**src/rtl/fir_cfg_pkg.sv**
```systemverilog
`timescale 1ns/1ps
// fir_cfg_pkg: register map, CFG word layout, response codes and FSM state types
// shared by the FIR control-plane register file.
package fir_cfg_pkg;

    // Register indices, decoded from addr[6:3]
    localparam logic [3:0] REG_CTRL = 4'd0;
    localparam logic [3:0] REG_SRC  = 4'd1;
    localparam logic [3:0] REG_DST  = 4'd2;
    localparam logic [3:0] REG_CFG  = 4'd3;
    localparam logic [3:0] REG_COEF = 4'd4;
    localparam logic [3:0] REG_IRQ  = 4'd5;

    localparam logic [1:0] RESP_OKAY   = 2'b00;
    localparam logic [1:0] RESP_SLVERR = 2'b10;

    // Static job configuration; occupies CFG word bits [28:0], auto_en at bit 0
    typedef struct packed {
        logic [3:0] out_rate;   // [28:25]
        logic [3:0] in_rate;    // [24:21]
        logic [7:0] delay;      // [20:13]
        logic [3:0] shift;      // [12:9]
        logic [7:0] tap;        // [8:1]
        logic       auto_en;    // [0]
    } fir_cfg_t;

    localparam int CFG_W = $bits(fir_cfg_t);

    typedef enum logic [1:0] {W_IDLE, W_DATA, W_RESP} wr_state_e;
    typedef enum logic       {R_IDLE, R_DATA}         rd_state_e;

    // CTRL read-back word: bit2 = interrupt pending, bit0 = busy
    function automatic logic [63:0] ctrl_status(input logic busy, input logic irq);
        return {61'b0, irq, 1'b0, busy};
    endfunction

endpackage

```
**src/rtl/fir_axil_cfg_slave.sv**
```systemverilog
`timescale 1ns/1ps
// fir_axil_cfg_slave: AXI4-Lite register file for the FIR accelerator control plane.
// Holds DMA source/destination, job config, coefficient push port, start/busy and
// the level interrupt. Read and write channels run independent FSMs.
module fir_axil_cfg_slave
    import fir_cfg_pkg::*;
#(
    parameter int AXIL_DATA_WIDTH = 64,
    parameter int AXIL_ADDR_WIDTH = 32,
    parameter int NUM_REGISTER    = 6,
    parameter int MAX_TAPS        = 255
) (
    input  logic                         clk,
    input  logic                         rst,
    // write address
    input  logic [AXIL_ADDR_WIDTH-1:0]   s_axil_awaddr,
    input  logic [2:0]                   s_axil_awprot,
    input  logic                         s_axil_awvalid,
    output logic                         s_axil_awready,
    // write data
    input  logic [AXIL_DATA_WIDTH-1:0]   s_axil_wdata,
    input  logic [AXIL_DATA_WIDTH/8-1:0] s_axil_wstrb,
    input  logic                         s_axil_wvalid,
    output logic                         s_axil_wready,
    // write response
    output logic [1:0]                   s_axil_bresp,
    output logic                         s_axil_bvalid,
    input  logic                         s_axil_bready,
    // read address
    input  logic [AXIL_ADDR_WIDTH-1:0]   s_axil_araddr,
    input  logic [2:0]                   s_axil_arprot,
    input  logic                         s_axil_arvalid,
    output logic                         s_axil_arready,
    // read data
    output logic [AXIL_DATA_WIDTH-1:0]   s_axil_rdata,
    output logic [1:0]                   s_axil_rresp,
    output logic                         s_axil_rvalid,
    input  logic                         s_axil_rready,
    // job configuration
    output logic [31:0]                  src_addr,
    output logic [29:0]                  src_len,
    output logic [31:0]                  dst_addr,
    output logic [29:0]                  dst_len,
    output logic                         cfg_auto,
    output logic [7:0]                   cfg_tap,
    output logic [3:0]                   cfg_shift,
    output logic [7:0]                   cfg_delay,
    output logic [3:0]                   cfg_in_rate,
    output logic [3:0]                   cfg_out_rate,
    // coefficient load
    output logic                         coef_wr_en,
    output logic [7:0]                   coef_wr_idx,
    output logic [31:0]                  coef_wr_data,
    // job control
    output logic                         start,
    input  logic                         done,
    output logic                         busy,
    output logic                         interrupt_out
);

    localparam logic [7:0] MAX_IDX     = 8'(MAX_TAPS);
    localparam logic [3:0] NUM_REG_IDX = 4'(NUM_REGISTER);

    wr_state_e w_state, w_state_nxt;
    rd_state_e r_state, r_state_nxt;

    logic [3:0]                 wr_idx;
    logic [3:0]                 rd_idx;
    logic [1:0]                 bresp_q;
    logic [AXIL_DATA_WIDTH-1:0] rdata_q;
    logic [AXIL_DATA_WIDTH-1:0] rd_word;
    logic [AXIL_DATA_WIDTH-1:0] src_reg, dst_reg, cfg_reg;
    logic [7:0]                 coef_idx;
    logic                       aw_hs, w_hs, ar_hs;
    logic                       wr_err, wr_apply;
    logic                       start_req, irq_clr;
    fir_cfg_t                   cfg;

    // prot, strobes and address bits outside [6:3] carry no meaning here
    logic unused_bits;
    assign unused_bits = ^{s_axil_awprot, s_axil_arprot, s_axil_wstrb,
                           s_axil_awaddr[AXIL_ADDR_WIDTH-1:7], s_axil_awaddr[2:0],
                           s_axil_araddr[AXIL_ADDR_WIDTH-1:7], s_axil_araddr[2:0]};

    assign aw_hs  = s_axil_awvalid & s_axil_awready;
    assign w_hs   = s_axil_wvalid  & s_axil_wready;
    assign ar_hs  = s_axil_arvalid & s_axil_arready;
    assign rd_idx = s_axil_araddr[6:3];

    // ---------------- write channel ----------------

    // Write FSM state register
    always_ff @(posedge clk) begin
        if (rst) w_state <= W_IDLE;
        else     w_state <= w_state_nxt;
    end

    // Write FSM next state and channel handshake outputs; ready held low while in reset
    always_comb begin
        w_state_nxt    = w_state;
        s_axil_awready = 1'b0;
        s_axil_wready  = 1'b0;
        s_axil_bvalid  = 1'b0;
        case (w_state)
            W_IDLE: begin
                s_axil_awready = ~rst;
                if (s_axil_awvalid) w_state_nxt = W_DATA;
            end
            W_DATA: begin
                s_axil_wready = 1'b1;
                if (s_axil_wvalid) w_state_nxt = W_RESP;
            end
            W_RESP: begin
                s_axil_bvalid = 1'b1;
                if (s_axil_bready) w_state_nxt = W_IDLE;
            end
            default: w_state_nxt = W_IDLE;
        endcase
    end

    assign s_axil_bresp = bresp_q;

    // Decide whether the pending write is refused; refused writes have no side effect
    always_comb begin
        wr_err = 1'b0;
        case (wr_idx)
            REG_CTRL:                  wr_err = s_axil_wdata[1] & busy;
            REG_SRC, REG_DST, REG_CFG: wr_err = busy;
            REG_COEF:                  wr_err = busy | (coef_idx == MAX_IDX);
            default:                   wr_err = 1'b0;
        endcase
    end

    assign wr_apply  = w_hs & ~wr_err & (wr_idx < NUM_REG_IDX);
    assign start_req = wr_apply & (wr_idx == REG_CTRL) & s_axil_wdata[1];
    assign irq_clr   = wr_apply & (wr_idx == REG_IRQ);

    // Latch the register index on AW, then apply the data word on W
    always_ff @(posedge clk) begin
        if (rst) begin
            wr_idx       <= '0;
            bresp_q      <= RESP_OKAY;
            src_reg      <= '0;
            dst_reg      <= '0;
            cfg_reg      <= '0;
            coef_idx     <= '0;
            coef_wr_en   <= 1'b0;
            coef_wr_idx  <= '0;
            coef_wr_data <= '0;
            start        <= 1'b0;
        end else begin
            start      <= start_req;
            coef_wr_en <= 1'b0;
            if (aw_hs) wr_idx <= s_axil_awaddr[6:3];
            if (w_hs)  bresp_q <= wr_err ? RESP_SLVERR : RESP_OKAY;
            if (wr_apply) begin
                case (wr_idx)
                    REG_CTRL: if (!s_axil_wdata[1]) coef_idx <= '0;
                    REG_SRC:  src_reg <= s_axil_wdata;
                    REG_DST:  dst_reg <= s_axil_wdata;
                    REG_CFG:  cfg_reg <= s_axil_wdata;
                    REG_COEF: begin
                        coef_wr_en   <= 1'b1;
                        coef_wr_idx  <= coef_idx;
                        coef_wr_data <= s_axil_wdata[31:0];
                        coef_idx     <= coef_idx + 8'd1;
                    end
                    default: ;
                endcase
            end
        end
    end

    // Job status: a new start outranks done for busy, done outranks a clear for the irq
    always_ff @(posedge clk) begin
        if (rst) begin
            busy          <= 1'b0;
            interrupt_out <= 1'b0;
        end else begin
            if (start_req) busy <= 1'b1;
            else if (done) busy <= 1'b0;
            if (done)         interrupt_out <= 1'b1;
            else if (irq_clr) interrupt_out <= 1'b0;
        end
    end

    assign src_addr = src_reg[31:0];
    assign src_len  = src_reg[63:34];
    assign dst_addr = dst_reg[31:0];
    assign dst_len  = dst_reg[63:34];

    assign cfg          = fir_cfg_t'(cfg_reg[CFG_W-1:0]);
    assign cfg_auto     = cfg.auto_en;
    assign cfg_tap      = cfg.tap;
    assign cfg_shift    = cfg.shift;
    assign cfg_delay    = cfg.delay;
    assign cfg_in_rate  = cfg.in_rate;
    assign cfg_out_rate = cfg.out_rate;

    // ---------------- read channel ----------------

    // Read FSM state register
    always_ff @(posedge clk) begin
        if (rst) r_state <= R_IDLE;
        else     r_state <= r_state_nxt;
    end

    // Read FSM next state and channel handshake outputs
    always_comb begin
        r_state_nxt    = r_state;
        s_axil_arready = 1'b0;
        s_axil_rvalid  = 1'b0;
        case (r_state)
            R_IDLE: begin
                s_axil_arready = ~rst;
                if (s_axil_arvalid) r_state_nxt = R_DATA;
            end
            R_DATA: begin
                s_axil_rvalid = 1'b1;
                if (s_axil_rready) r_state_nxt = R_IDLE;
            end
            default: r_state_nxt = R_IDLE;
        endcase
    end

    // Read mux from current register state, so a same-cycle write is not visible
    always_comb begin
        rd_word = '0;
        case (rd_idx)
            REG_CTRL: rd_word = ctrl_status(busy, interrupt_out);
            REG_SRC:  rd_word = src_reg;
            REG_DST:  rd_word = dst_reg;
            REG_CFG:  rd_word = cfg_reg;
            REG_COEF: rd_word = {56'b0, coef_idx};
            default:  rd_word = '0;
        endcase
    end

    // Capture read data on the AR handshake; held until R completes
    always_ff @(posedge clk) begin
        if (rst)        rdata_q <= '0;
        else if (ar_hs) rdata_q <= rd_word;
    end

    assign s_axil_rdata = rdata_q;
    assign s_axil_rresp = RESP_OKAY;

endmodule

```
**config.mk**
```make
export PLATFORM = asap7
export DESIGN_NAME = fir_axil_cfg_slave
export DESIGN_NICKNAME = d
export VERILOG_FILES = /design/src/rtl/fir_cfg_pkg.sv /design/src/rtl/fir_axil_cfg_slave.sv
export SDC_FILE = /design/constraint.sdc
export NUM_CORES = 1
export LEC_CHECK = 0
export ABC_AREA = 1
export ABC_CLOCK_PERIOD_IN_PS = 660
export BUFFER_PORTS_ARGS = -buffer_cell BUFx2_ASAP7_75t_R
export CAP_MARGIN = 20
export CELL_PAD_IN_SITES_DETAIL_PLACEMENT = 1
export CELL_PAD_IN_SITES_GLOBAL_PLACEMENT = 2
export CORE_UTILIZATION = 39
export CORNER = TC
export CTS_CLUSTER_DIAMETER = 50
export DETAILED_ROUTE_END_ITERATION = 12
export GPL_ROUTABILITY_DRIVEN = 0
export PLACE_DENSITY_LB_ADDON = 0.1
export SYNTH_ARGS = -nofsm -noshare
export SYNTH_HDL_FRONTEND = slang
export SYNTH_SLANG_ARGS = --single-unit
export TNS_END_PERCENT = 100
```
**constraint.sdc**
```tcl
# times in ps, capacitances in fF
create_clock -name clk -period 660 [get_ports clk]
set_clock_uncertainty 20 [all_clocks]
set_input_delay 66 -clock clk [delete_from_list [all_inputs] [get_ports clk]]
set_output_delay 66 -clock clk [all_outputs]
set_load 1 [all_outputs]
```
==> impl_metrics.env, run 1 <==
export IMPL_track_usage_pct=9.42
export IMPL_routed_via_count=16100
export IMPL_die_area_sq_um=765
export IMPL_cts_resized=0
export IMPL_syn_avg_cell_area_sq_um=0.134
export IMPL_power_static_leakage_nw=287
export IMPL_placement_cell_area_sq_um=265
export IMPL_worst_r2r_endpoint="cfg_reg[49]$_SDFFE_PP0P_"
export IMPL_share_of_the_yosys_chip_area_belonging_to_registers_pct=35.9
export IMPL_synthToLayoutAreaGrowth_pct=10.2
export IMPL_timing_setup_critical_path_class="reg2reg"
export IMPL_hold_path_startpoint="s_axil_awaddr[4]"
export IMPL_routed_wirelength_mm=6.05
export IMPL_post_cts_setup_buffers=0
export IMPL_final_worst_path_cycle_share_pct=80.6
export IMPL_maximum_number_of_pins_on_one_net_before_global_route_repair=99
export IMPL_ctsRootBufferMaster="BUFx8_ASAP7_75t_R"
export IMPL_ir_drop_mv=1.69
export IMPL_synthCells=1914
export IMPL_critPathCaptureType="register"
export IMPL_post_detailed_route_count_of_antenna_violating_nets=0
export IMPL_syn_area_sq_um=257
export IMPL_worst_hold_path_endpoint="wr_idx[1]$_SDFFE_PP0P_"
export IMPL_reg_clk_slew_reported_paths_ps=24
export IMPL_design_area_sq_um=283
export IMPL_total_of_buffers_placed_on_input_and_output_ports=346
export IMPL_dieWidth_um=27.7
export IMPL_setup_viol=0
export IMPL_p_per_area_mw_per_mm2=4440
export IMPL_gr_ovfl_total=0
export IMPL_htree_num_levels=1
export IMPL_rsz0062_at_grt="false"
export IMPL_min_delay_path_class="in2reg"
export IMPL_worst_slew_pin_slew_ps=230
export IMPL_synth_warn=1
export IMPL_power_net_switching_w=0.000325
export IMPL_cap_viol_max_count=0
export IMPL_nets=2315
export IMPL_io_pin_count=420
export IMPL_critPathArrivalTime_ps=588
export IMPL_vias_per_cell=6.67
export IMPL_hold_path_cell_count=4
export IMPL_startpoint_type="register"
export IMPL_ys_types=36
export IMPL_insertedDiodeCount=0
export IMPL_drt_iter0_markers=236
export IMPL_clkSinkCount=316
export IMPL_yosys_area_top_type_share_pct=35.9
export IMPL_synthArstFlopShare_pct=0
export IMPL_tritoncts_num_buffers=20
export IMPL_critical_path_peak_fanout=66
export IMPL_share_comb_of_total_power_pct=14.8
export IMPL_r2r_setup_slack_ps=128
export IMPL_drive_above_1_share_pct=46.1
export IMPL_worst_r2r_cell_count=8
export IMPL_grt_pass1_vias=16000
export IMPL_power_frac_seq_pct=47.9
export IMPL_floorplan_initialDensity_pct=39.5
export IMPL_data_required_time_at_the_worst_endpoint_ps=715
export IMPL_internal_power_w=0.000932
export IMPL_tritoncts="built"
export IMPL_synthDominantAreaCellType="DFFHQNx1_ASAP7_75t_R"
export IMPL_dp_hpwl_mm=4.03
export IMPL_drt_wirelength_per_cell_um=2.50
export IMPL_placement_rows=94
export IMPL_run_status="finished clean"
export IMPL_netSwitchingFraction_pct=25.9
export IMPL_cts_root_to_sink_buffers=3
export IMPL_timing_final_crit_period_ps=532
export IMPL_ctsHoldBuffers=133
export IMPL_yosys_register_bits=316
export IMPL_dominantRegCellSynth="DFFHQNx1_ASAP7_75t_R"
export IMPL_clock_latency_ps=94
export IMPL_ys_top_cells_by_count="316 x DFFHQNx1_ASAP7_75t_R, 293 x INVx1_ASAP7_75t_R, 240 x OAI21x1_ASAP7_75t_R, 221 x BUFx2_ASAP7_75t_R, 170 x NOR2x2_ASAP7_75t_R"
export IMPL_firstDrtPassIters=4
export IMPL_drc_errors=0
export IMPL_maxClockFrequency_mhz=1880
export IMPL_finalHoldViolCount=0
export IMPL_timing_final_max_slew_violations=0
export IMPL_grt_first_pass_wirelength_mm=9.12
export IMPL_die_h_um=27.7
export IMPL_setup_tns_ps=0
export IMPL_design_core_area_sq_um=650
export IMPL_fillers=4113
export IMPL_slew_headroom_pct=28.1
export IMPL_power_frac_clock_pct=37.3
export IMPL_yosys_cell_count_top_type="DFFHQNx1_ASAP7_75t_R"
export IMPL_regToRegStartpoint="wr_idx[2]$_SDFFE_PP0P_"
export IMPL_synth_area_leaders="DFFHQNx1_ASAP7_75t_R 36%, OAI21x1_ASAP7_75t_R 11%, NOR2x2_ASAP7_75t_R 9.7%, AND2x4_ASAP7_75t_R 9.5%, BUFx2_ASAP7_75t_R 6.3%"
critical path: stages, from the launching register on:
cell and delay (ps):
DFFHQNx1_ASAP7_75t_R 103, INVx1_ASAP7_75t_R 40, NAND2x2_ASAP7_75t_R 39, NAND2x2_ASAP7_75t_R 14, AOI21x1_ASAP7_75t_R 70, NAND3x2_ASAP7_75t_R 72
BUFx24_ASAP7_75t_R 63, AND2x4_ASAP7_75t_R 44, NOR2x2_ASAP7_75t_R 10
metal layers:
| metal | part of all wire, % | wire length [um] | global-route usage [%] | up-vias |
|---|---|---|---|---|
| M4 | 7.8 | 473 | 3.34 | 222 |
| M1 | - | - | - | 6340 |
| M2 | 41 | 2500 | 21.6 | 8875 |
| M3 | 47 | 2840 | 19.0 | 667 |
| M6 | 0 | 0 | 0 | 0 |
| M7 | 0 | 0 | 0 | - |
| M5 | 3.8 | 229 | 1.95 | 0 |
kinds of logic after synthesis:
| group | synth area share (%) |
|---|---|
| AO/OA/AOI/OAI | 24.1 |
| XOR/XNOR | 0.187 |
| buffers and inverters | 15.8 |
| flip-flops | 35.9 |
| other | 0.0170 |
| AND/OR/NAND/NOR | 24.0 |
worst max path at each step:
| stage | from | endpoint |
|---|---|---|
| finish | wr_idx[2]$_SDFFE_PP0P_ | cfg_reg[49]$_SDFFE_PP0P_ |
| global placement | wr_idx[2]$_SDFFE_PP0P_ | cfg_reg[41]$_SDFFE_PP0P_ |
| global route | wr_idx[2]$_SDFFE_PP0P_ | cfg_reg[41]$_SDFFE_PP0P_ |
| floorplan | s_axil_wdata[1] | dst_reg[43]$_SDFFE_PP0P_ |
| detailed placement | wr_idx[2]$_SDFFE_PP0P_ | cfg_reg[39]$_SDFFE_PP0P_ |
| CTS | wr_idx[2]$_SDFFE_PP0P_ | cfg_reg[35]$_SDFFE_PP0P_ |
layout make-up:
type | instances | area, sq um | area share, %
multi-input combinational | 1024 | 124 | 43.9
tap | 236 | 6.88 | 2.43
tie | 3 | 0.131 | 0.0464
sequential | 316 | 92.1 | 32.6
clock buffer | 29 | 7.86 | 2.78
clock inverter | 6 | 0.496 | 0.175
inverter | 295 | 13.1 | 4.62
timing repair buffer | 505 | 38.2 | 13.5
power by group through the flow:
| stage | logic [W] | clock network, W | registers (W) |
|---|---|---|---|
| final | 0.000186 | 0.000469 | 0.000602 |
| after global routing | 0.000196 | 0.000495 | 0.000601 |
| after CTS | 0.000187 | 0.000478 | 0.000603 |
| after detailed placement | 0.000173 | 0 | 0.000621 |
| after global placement | 0.000172 | 0 | 0.000621 |
| after floorplan | 0.000132 | 0 | 0.000619 |
cells in the final DEF (no fill, tap or decap), types with 30 or more instances in the layout:
master                Yosys  layout
DFFHQNx1_ASAP7_75t_R    316     316
AOI21x1_ASAP7_75t_R      56      56
AND2x2_ASAP7_75t_R       30      30
AO21x1_ASAP7_75t_R      114     114
OAI21x1_ASAP7_75t_R     240     240
NOR2x1_ASAP7_75t_R       47      47
AND2x4_ASAP7_75t_R      168     168
OAI22x1_ASAP7_75t_R      30      30
NOR2x2_ASAP7_75t_R      170     170
BUFx2_ASAP7_75t_R       221     484
OA21x2_ASAP7_75t_R       73      73
INVx1_ASAP7_75t_R       293     290
per-stage QoR:
step	power [W]	setup WS, ps	hold slack, ps	cells	utilization (%)
3_3_place_gp	0.000794	162	33.0	2242	40.7
5_1_grt	0.00129	134	0.828	2414	43.5
6_report	0.00126	128	3.28	2414	43.5
4_1_cts	0.00127	154	0.0142	2410	43.5
2_1_floorplan	0.000751	336	31.3	1916	-
3_5_place_dp	0.000794	158	33.3	2242	40.7
Note: power is estimated with default switching activity, not from simulation.
==> run 2: changes to the inputs <==
--- a/config.mk
+++ b/config.mk
@@ -5,13 +5,13 @@
 export SDC_FILE = /design/constraint.sdc
 export NUM_CORES = 1
 export LEC_CHECK = 0
-export ABC_AREA = 1
-export ABC_CLOCK_PERIOD_IN_PS = 660
+export ABC_AREA = 0
+export ABC_CLOCK_PERIOD_IN_PS = 510
 export BUFFER_PORTS_ARGS = -buffer_cell BUFx2_ASAP7_75t_R
 export CAP_MARGIN = 20
 export CELL_PAD_IN_SITES_DETAIL_PLACEMENT = 1
 export CELL_PAD_IN_SITES_GLOBAL_PLACEMENT = 2
-export CORE_UTILIZATION = 39
+export CORE_UTILIZATION = 35
 export CORNER = TC
 export CTS_CLUSTER_DIAMETER = 50
 export DETAILED_ROUTE_END_ITERATION = 12
==> constraint.sdc (replaced) <==
# times in ps, capacitances in fF
create_clock -name clk -period 510 [get_ports clk]
set_clock_uncertainty 20 [all_clocks]
set_input_delay 51 -clock clk [delete_from_list [all_inputs] [get_ports clk]]
set_output_delay 51 -clock clk [all_outputs]
set_load 1 [all_outputs]
==> run 2 against run 1 <==
Compared with the run above: die area increased by 0.45%; power increased by 24%; largest cell class unchanged; sequential power increased by 26%; critical path depth decreased by 2; highest routed layer unchanged; utilization decreased by 2.6 points.
==> impl_metrics.env, run 2 <==
export IMPL_post_detailed_route_count_of_antenna_violating_nets=0
export IMPL_rsz0062_at_grt="false"
export IMPL_total_of_buffers_placed_on_input_and_output_ports=346
export IMPL_layoutNonFillerInstCount=2284
export IMPL_synth_area_leaders="DFFHQNx1_ASAP7_75t_R 40%, AOI221x1_ASAP7_75t_R 9.7%, BUFx2_ASAP7_75t_R 8.9%, AOI211x1_ASAP7_75t_R 6.7%, INVx1_ASAP7_75t_R 6.5%"
export IMPL_synth_comb_area_leader="compound AO/OA/AOI/OAI gates"
export IMPL_vias_per_cell=7.80
export IMPL_dp_slack_ps=79.3
export IMPL_cts_root_to_sink_buffers=3
export IMPL_track_usage_pct=10.8
export IMPL_ys_types=38
export IMPL_critical_path_peak_fanout=40
export IMPL_maxClockFrequency_mhz=2290
export IMPL_routed_via_count=17800
export IMPL_data_required_time_at_the_worst_endpoint_ps=569
export IMPL_die_area_sq_um=769
export IMPL_floorplan_initialDensity_pct=35.6
export IMPL_grt_first_pass_wirelength_mm=10.4
export IMPL_worst_slew_pin_slew_ps=238
export IMPL_synthDominantAreaCellType="DFFHQNx1_ASAP7_75t_R"
export IMPL_nets=2185
export IMPL_maximum_number_of_pins_on_one_net_before_global_route_repair=102
export IMPL_timing_final_ws_setup_ps=72.6
export IMPL_drt_iter0_markers=324
export IMPL_firstDrtPassIters=4
export IMPL_ys_top_cells_by_count="345 x INVx1_ASAP7_75t_R, 316 x DFFHQNx1_ASAP7_75t_R, 284 x BUFx2_ASAP7_75t_R, 110 x AOI221x1_ASAP7_75t_R, 89 x AOI211x1_ASAP7_75t_R"
export IMPL_critPathArrivalTime_ps=497
export IMPL_yosys_area_top_type_share_pct=39.8
export IMPL_min_delay_path_class="in2reg"
export IMPL_final_common_cell="BUFx2_ASAP7_75t_R"
export IMPL_tritoncts="built"
export IMPL_drt_wirelength_per_cell_um=3.14
export IMPL_synth_compound_area_share_pct=29.4
export IMPL_critPathCaptureType="register"
export IMPL_design_area_sq_um=266
export IMPL_clkSinkCount=316
export IMPL_layout_cells_most_common_list="544 x BUFx2_ASAP7_75t_R, 344 x INVx1_ASAP7_75t_R, 314 x DFFHQNx1_ASAP7_75t_R"
export IMPL_fillers=4023
export IMPL_die_h_um=27.7
export IMPL_simple_logic_cell_fraction_of_the_synthesized_area_pct=13.9
export IMPL_placement_cell_area_sq_um=243
export IMPL_p_per_area_mw_per_mm2=5830
export IMPL_setup_viol=0
export IMPL_drive_above_1_share_pct=39.3
export IMPL_synth_warn=1
export IMPL_synthToLayoutAreaGrowth_pct=15.1
export IMPL_timing_setup_critical_path_class="reg2reg"
export IMPL_run_status="finished clean"
export IMPL_placement_rows=94
export IMPL_cap_viol_max_count=0
export IMPL_startpoint_type="register"
export IMPL_yosys_area_share_adder_pct=0
export IMPL_drc_errors=0
export IMPL_ir_drop_mv=2.67
export IMPL_final_worst_path_cycle_share_pct=85.8
export IMPL_setup_tns_ps=0
export IMPL_synthCells=1754
export IMPL_yosys_register_bits=316
export IMPL_io_pin_count=420
export IMPL_place_detailed_instances=2053
export IMPL_power_static_leakage_nw=244
export IMPL_syn_area_sq_um=232
export IMPL_post_synthesis_xor_xnor_area_fraction_pct=0
export IMPL_share_of_the_yosys_chip_area_belonging_to_registers_pct=39.8
export IMPL_finalHoldViolCount=0
export IMPL_timing_final_max_slew_violations=0
export IMPL_register_area_sq_um=92.2
export IMPL_dp_hpwl_mm=4.28
export IMPL_tritoncts_num_buffers=20
export IMPL_multi_input_comb_area_sq_um=100
export IMPL_reg_clk_slew_reported_paths_ps=17
export IMPL_ctsHoldBuffers=194
export IMPL_slew_headroom_pct=25.5
export IMPL_design_core_area_sq_um=651
export IMPL_dieWidth_um=27.7
export IMPL_insertedDiodeCount=0
export IMPL_synthArstFlopShare_pct=0
export IMPL_grt_pass1_vias=16700
export IMPL_routed_wirelength_mm=7.18
export IMPL_dominantRegCellSynth="DFFHQNx1_ASAP7_75t_R"
export IMPL_total_power_w=0.00155
export IMPL_clock_latency_ps=91
export IMPL_post_cts_setup_buffers=0
export IMPL_timing_final_crit_period_ps=437
export IMPL_gr_ovfl_total=0
export IMPL_cts_resized=0
export IMPL_htree_num_levels=1
export IMPL_yosys_cell_count_top_type="INVx1_ASAP7_75t_R"
export IMPL_ctsRootBufferMaster="BUFx8_ASAP7_75t_R"
export IMPL_syn_avg_cell_area_sq_um=0.132
-- run 2: cell type report --
class                      count  share of cell area, %
timing repair buffer         573                   16.1
tap                          236                   2.58
clock inverter                 2                 0.0547
tie                            3                 0.0492
inverter                     346                   5.70
clock buffer                  33                   3.24
sequential                   316                   34.6
multi-input combinational    775                   37.6
-- run 2: per-layer routing --
metal	vias up	global-route usage, %	wire length (um)
M7	-	0	0
M6	0	0	0
M5	0	1.91	225
M4	236	2.95	566
M3	926	21.7	3370
M2	10200	26.1	3010
M1	6482	-	-
-- run 2: per-stage QoR --
stage / hold slack [ps] / util, %
6_report: 4.00 / 40.9
5_1_grt: 0.444 / 40.9
4_1_cts: 0.0632 / 40.9
3_5_place_dp: 37.9 / 37.4
3_3_place_gp: 37.9 / 37.4
2_1_floorplan: 35.8 / -
-- run 2: worst paths after layout --
check                               from                           to  slack [ps]  cells past startpoint
min reg2reg  coef_wr_idx[7]$_SDFFE_PP0P_  coef_wr_idx[7]$_SDFFE_PP0P_          38                      1
max reg2reg     coef_idx[2]$_SDFFE_PP0P_  coef_wr_idx[0]$_SDFFE_PP0P_          73                      6
min                     s_axil_wdata[34]     cfg_reg[34]$_SDFFE_PP0P_           4                      5
max             coef_idx[2]$_SDFFE_PP0P_  coef_wr_idx[0]$_SDFFE_PP0P_          73                      6
-- run 2: worst max-delay path, stage by stage (launching register included) --
cell and delay, ps:
DFFHQNx1_ASAP7_75t_R 74, OR5x1_ASAP7_75t_R 68, OR3x2_ASAP7_75t_R 49, OR2x6_ASAP7_75t_R 51
NAND2x2_ASAP7_75t_R 86, BUFx3_ASAP7_75t_R 49, AOI211x1_ASAP7_75t_R 20
-- run 2: where the power goes --
group / internal (W) / switching [W]
Combinational: 0.0000645 / 0.000100
Sequential: 0.000748 / 0.00000927
Clock: 0.000356 / 0.000276
Total: 0.00117 / 0.000386
-- run 2: cell families (layout without fill, tap and decap cells) --
family / after synthesis / in the layout
buffers and inverters: 662 / 954
AO/OA/AOI/OAI: 431 / 431
AND/OR/NAND/NOR: 344 / 344
flip-flops: 316 / 316
other: 1 / 3
==> run 3: changes to the inputs <==
--- a/config.mk
+++ b/config.mk
@@ -16,7 +16,7 @@
 export CTS_CLUSTER_DIAMETER = 50
 export DETAILED_ROUTE_END_ITERATION = 12
 export GPL_ROUTABILITY_DRIVEN = 0
-export PLACE_DENSITY_LB_ADDON = 0.1
+export PLACE_DENSITY_LB_ADDON = 0.25
 export SYNTH_ARGS = -nofsm -noshare
 export SYNTH_HDL_FRONTEND = slang
 export SYNTH_SLANG_ARGS = --single-unit
==> run 3 against run 2 <==
Compared with the run above: register-to-register slack improved by 2 ps; clock-buffer cell count fell by 4; highest routed layer is now M7; combinational power barely moved; critical path depth did not move; clock power fell by 5.4%; largest cell class unchanged; utilization barely moved; setup slack improved by 1.6 ps.
==> impl_metrics.env, run 3 (synthesis gave the netlist of run 2 again) <==
export IMPL_slew_headroom_pct=26.6
export IMPL_timing_final_ws_setup_ps=74.2
export IMPL_rsz0062_at_grt="false"
export IMPL_gr_ovfl_total=0
export IMPL_nets=2197
export IMPL_dieWidth_um=27.7
export IMPL_firstDrtPassIters=4
export IMPL_critPathCaptureType="register"
export IMPL_maximum_number_of_pins_on_one_net_before_global_route_repair=90
export IMPL_design_core_area_sq_um=651
export IMPL_final_worst_path_cycle_share_pct=85.4
export IMPL_timing_final_max_slew_violations=0
export IMPL_fillers=3986
export IMPL_tritoncts="built"
export IMPL_total_of_buffers_placed_on_input_and_output_ports=346
export IMPL_drt_iter0_markers=304
export IMPL_insertedDiodeCount=0
export IMPL_worst_slew_pin_slew_ps=235
export IMPL_post_cts_setup_buffers=0
export IMPL_routed_wirelength_mm=7.17
export IMPL_die_h_um=27.7
export IMPL_cap_viol_max_count=0
export IMPL_setup_tns_ps=0
export IMPL_setup_viol=0
export IMPL_tritoncts_num_buffers=19
export IMPL_grt_first_pass_wirelength_mm=10.4
export IMPL_critPathArrivalTime_ps=492
export IMPL_critical_path_peak_fanout=68
export IMPL_grt_pass1_vias=16800
export IMPL_drc_errors=0
export IMPL_routed_via_count=18000
export IMPL_reg_clk_slew_reported_paths_ps=18
export IMPL_data_required_time_at_the_worst_endpoint_ps=566
export IMPL_cts_resized=0
export IMPL_cts_root_to_sink_buffers=3
export IMPL_htree_num_levels=1
export IMPL_ctsHoldBuffers=202
export IMPL_startpoint_type="register"
export IMPL_clock_latency_ps=94
export IMPL_timing_setup_critical_path_class="reg2reg"
export IMPL_layout_cells_most_common_list="555 x BUFx2_ASAP7_75t_R, 344 x INVx1_ASAP7_75t_R, 314 x DFFHQNx1_ASAP7_75t_R"
export IMPL_dp_hpwl_mm=4.21
export IMPL_post_detailed_route_count_of_antenna_violating_nets=0
export IMPL_run_status="finished clean"
export IMPL_finalHoldViolCount=0
export IMPL_ir_drop_mv=2.26
export IMPL_track_usage_pct=10.8
export IMPL_io_pin_count=420
export IMPL_synthToLayoutAreaGrowth_pct=15.1
export IMPL_placement_rows=94
export IMPL_drt_wirelength_per_cell_um=3.12
export IMPL_maxClockFrequency_mhz=2290
export IMPL_ctsRootBufferMaster="BUFx8_ASAP7_75t_R"
export IMPL_p_per_area_mw_per_mm2=5700
export IMPL_floorplan_initialDensity_pct=35.6
export IMPL_dp_slack_ps=84.7
export IMPL_vias_per_cell=7.82
export IMPL_drive_above_1_share_pct=39.6
export IMPL_min_delay_path_class="in2reg"
export IMPL_final_common_cell="BUFx2_ASAP7_75t_R"
export IMPL_power_static_leakage_nw=245
export IMPL_die_area_sq_um=769
export IMPL_clkSinkCount=316
export IMPL_timing_final_crit_period_ps=436
==> run 3: cell types whose count changed in the layout (fill, tap and decap cells not counted), moves of 2 or more <==
cell	change
INVx3_ASAP7_75t_R	+2
BUFx16f_ASAP7_75t_R	-2
BUFx2_ASAP7_75t_R	+11
BUFx10_ASAP7_75t_R	-2
BUFx3_ASAP7_75t_R	+2
==> run 3: metrics by stage <==
stage	power, W	instances	area [sq um]	util (%)	hold slack [ps]
after floorplan	0.000888	1756	232	-	35.8
after global placement	0.000922	2054	243	37.4	37.6
after detailed placement	0.000923	2054	243	37.4	37.6
after CTS	0.00152	2290	266	40.9	0.0788
after global routing	0.00155	2296	267	41.0	0.913
final	0.00152	2296	267	41.0	2.40
==> run 3: power breakdown <==
| group | leakage (nW) | total, W | switching, W | internal [W] |
|---|---|---|---|---|
| Sequential | 69.4 | 0.000755 | 0.00000786 | 0.000747 |
| Combinational | 163 | 0.000167 | 0.000102 | 0.0000646 |
| Clock | 12.3 | 0.000598 | 0.000280 | 0.000318 |
==> run 3: critical path, stage by stage (launching register included) <==
cell and delay, ps:
DFFHQNx3_ASAP7_75t_R 76, BUFx6f_ASAP7_75t_R 47, AND3x1_ASAP7_75t_R 39, OA31x2_ASAP7_75t_R 31, AND3x1_ASAP7_75t_R 48, BUFx10_ASAP7_75t_R 48, AOI221x1_ASAP7_75t_R 38
==> run 3: final cells by class <==
cell class | instances | area, sq um | share of cell area [%]
multi-input cells | 775 | 100 | 37.6
flip-flops and latches | 316 | 92.2 | 34.6
repair buffers | 586 | 43.9 | 16.5
inverters | 346 | 15.2 | 5.69
clock buffers | 29 | 7.64 | 2.87
well taps | 236 | 6.88 | 2.58
clock inverters | 5 | 0.437 | 0.164
tie cells | 3 | 0.131 | 0.0492
==> run 3: routing by layer <==
metal | track usage [%] | vias to the layer above | wire [um]
M5 | 1.92 | 2 | 213
M2 | 26.1 | 10100 | 2930
M4 | 2.37 | 227 | 619
M7 | 0 | - | 7
M1 | - | 6506 | -
M6 | 0 | 2 | 0
M3 | 22.1 | 1090 | 3400
==> run 3: path summary, 6_finish.rpt <==
path                                  from                        to  slack (ps)  cells after the start
hold reg to reg   src_reg[32]$_SDFFE_PP0P_  src_reg[32]$_SDFFE_PP0P_          38                      1
setup reg to reg    wr_idx[2]$_SDFFE_PP0P_  cfg_reg[56]$_SDFFE_PP0P_          74                      6
setup / recovery    wr_idx[2]$_SDFFE_PP0P_  cfg_reg[56]$_SDFFE_PP0P_          74                      6
hold / removal            s_axil_wdata[39]  cfg_reg[39]$_SDFFE_PP0P_           2                      5
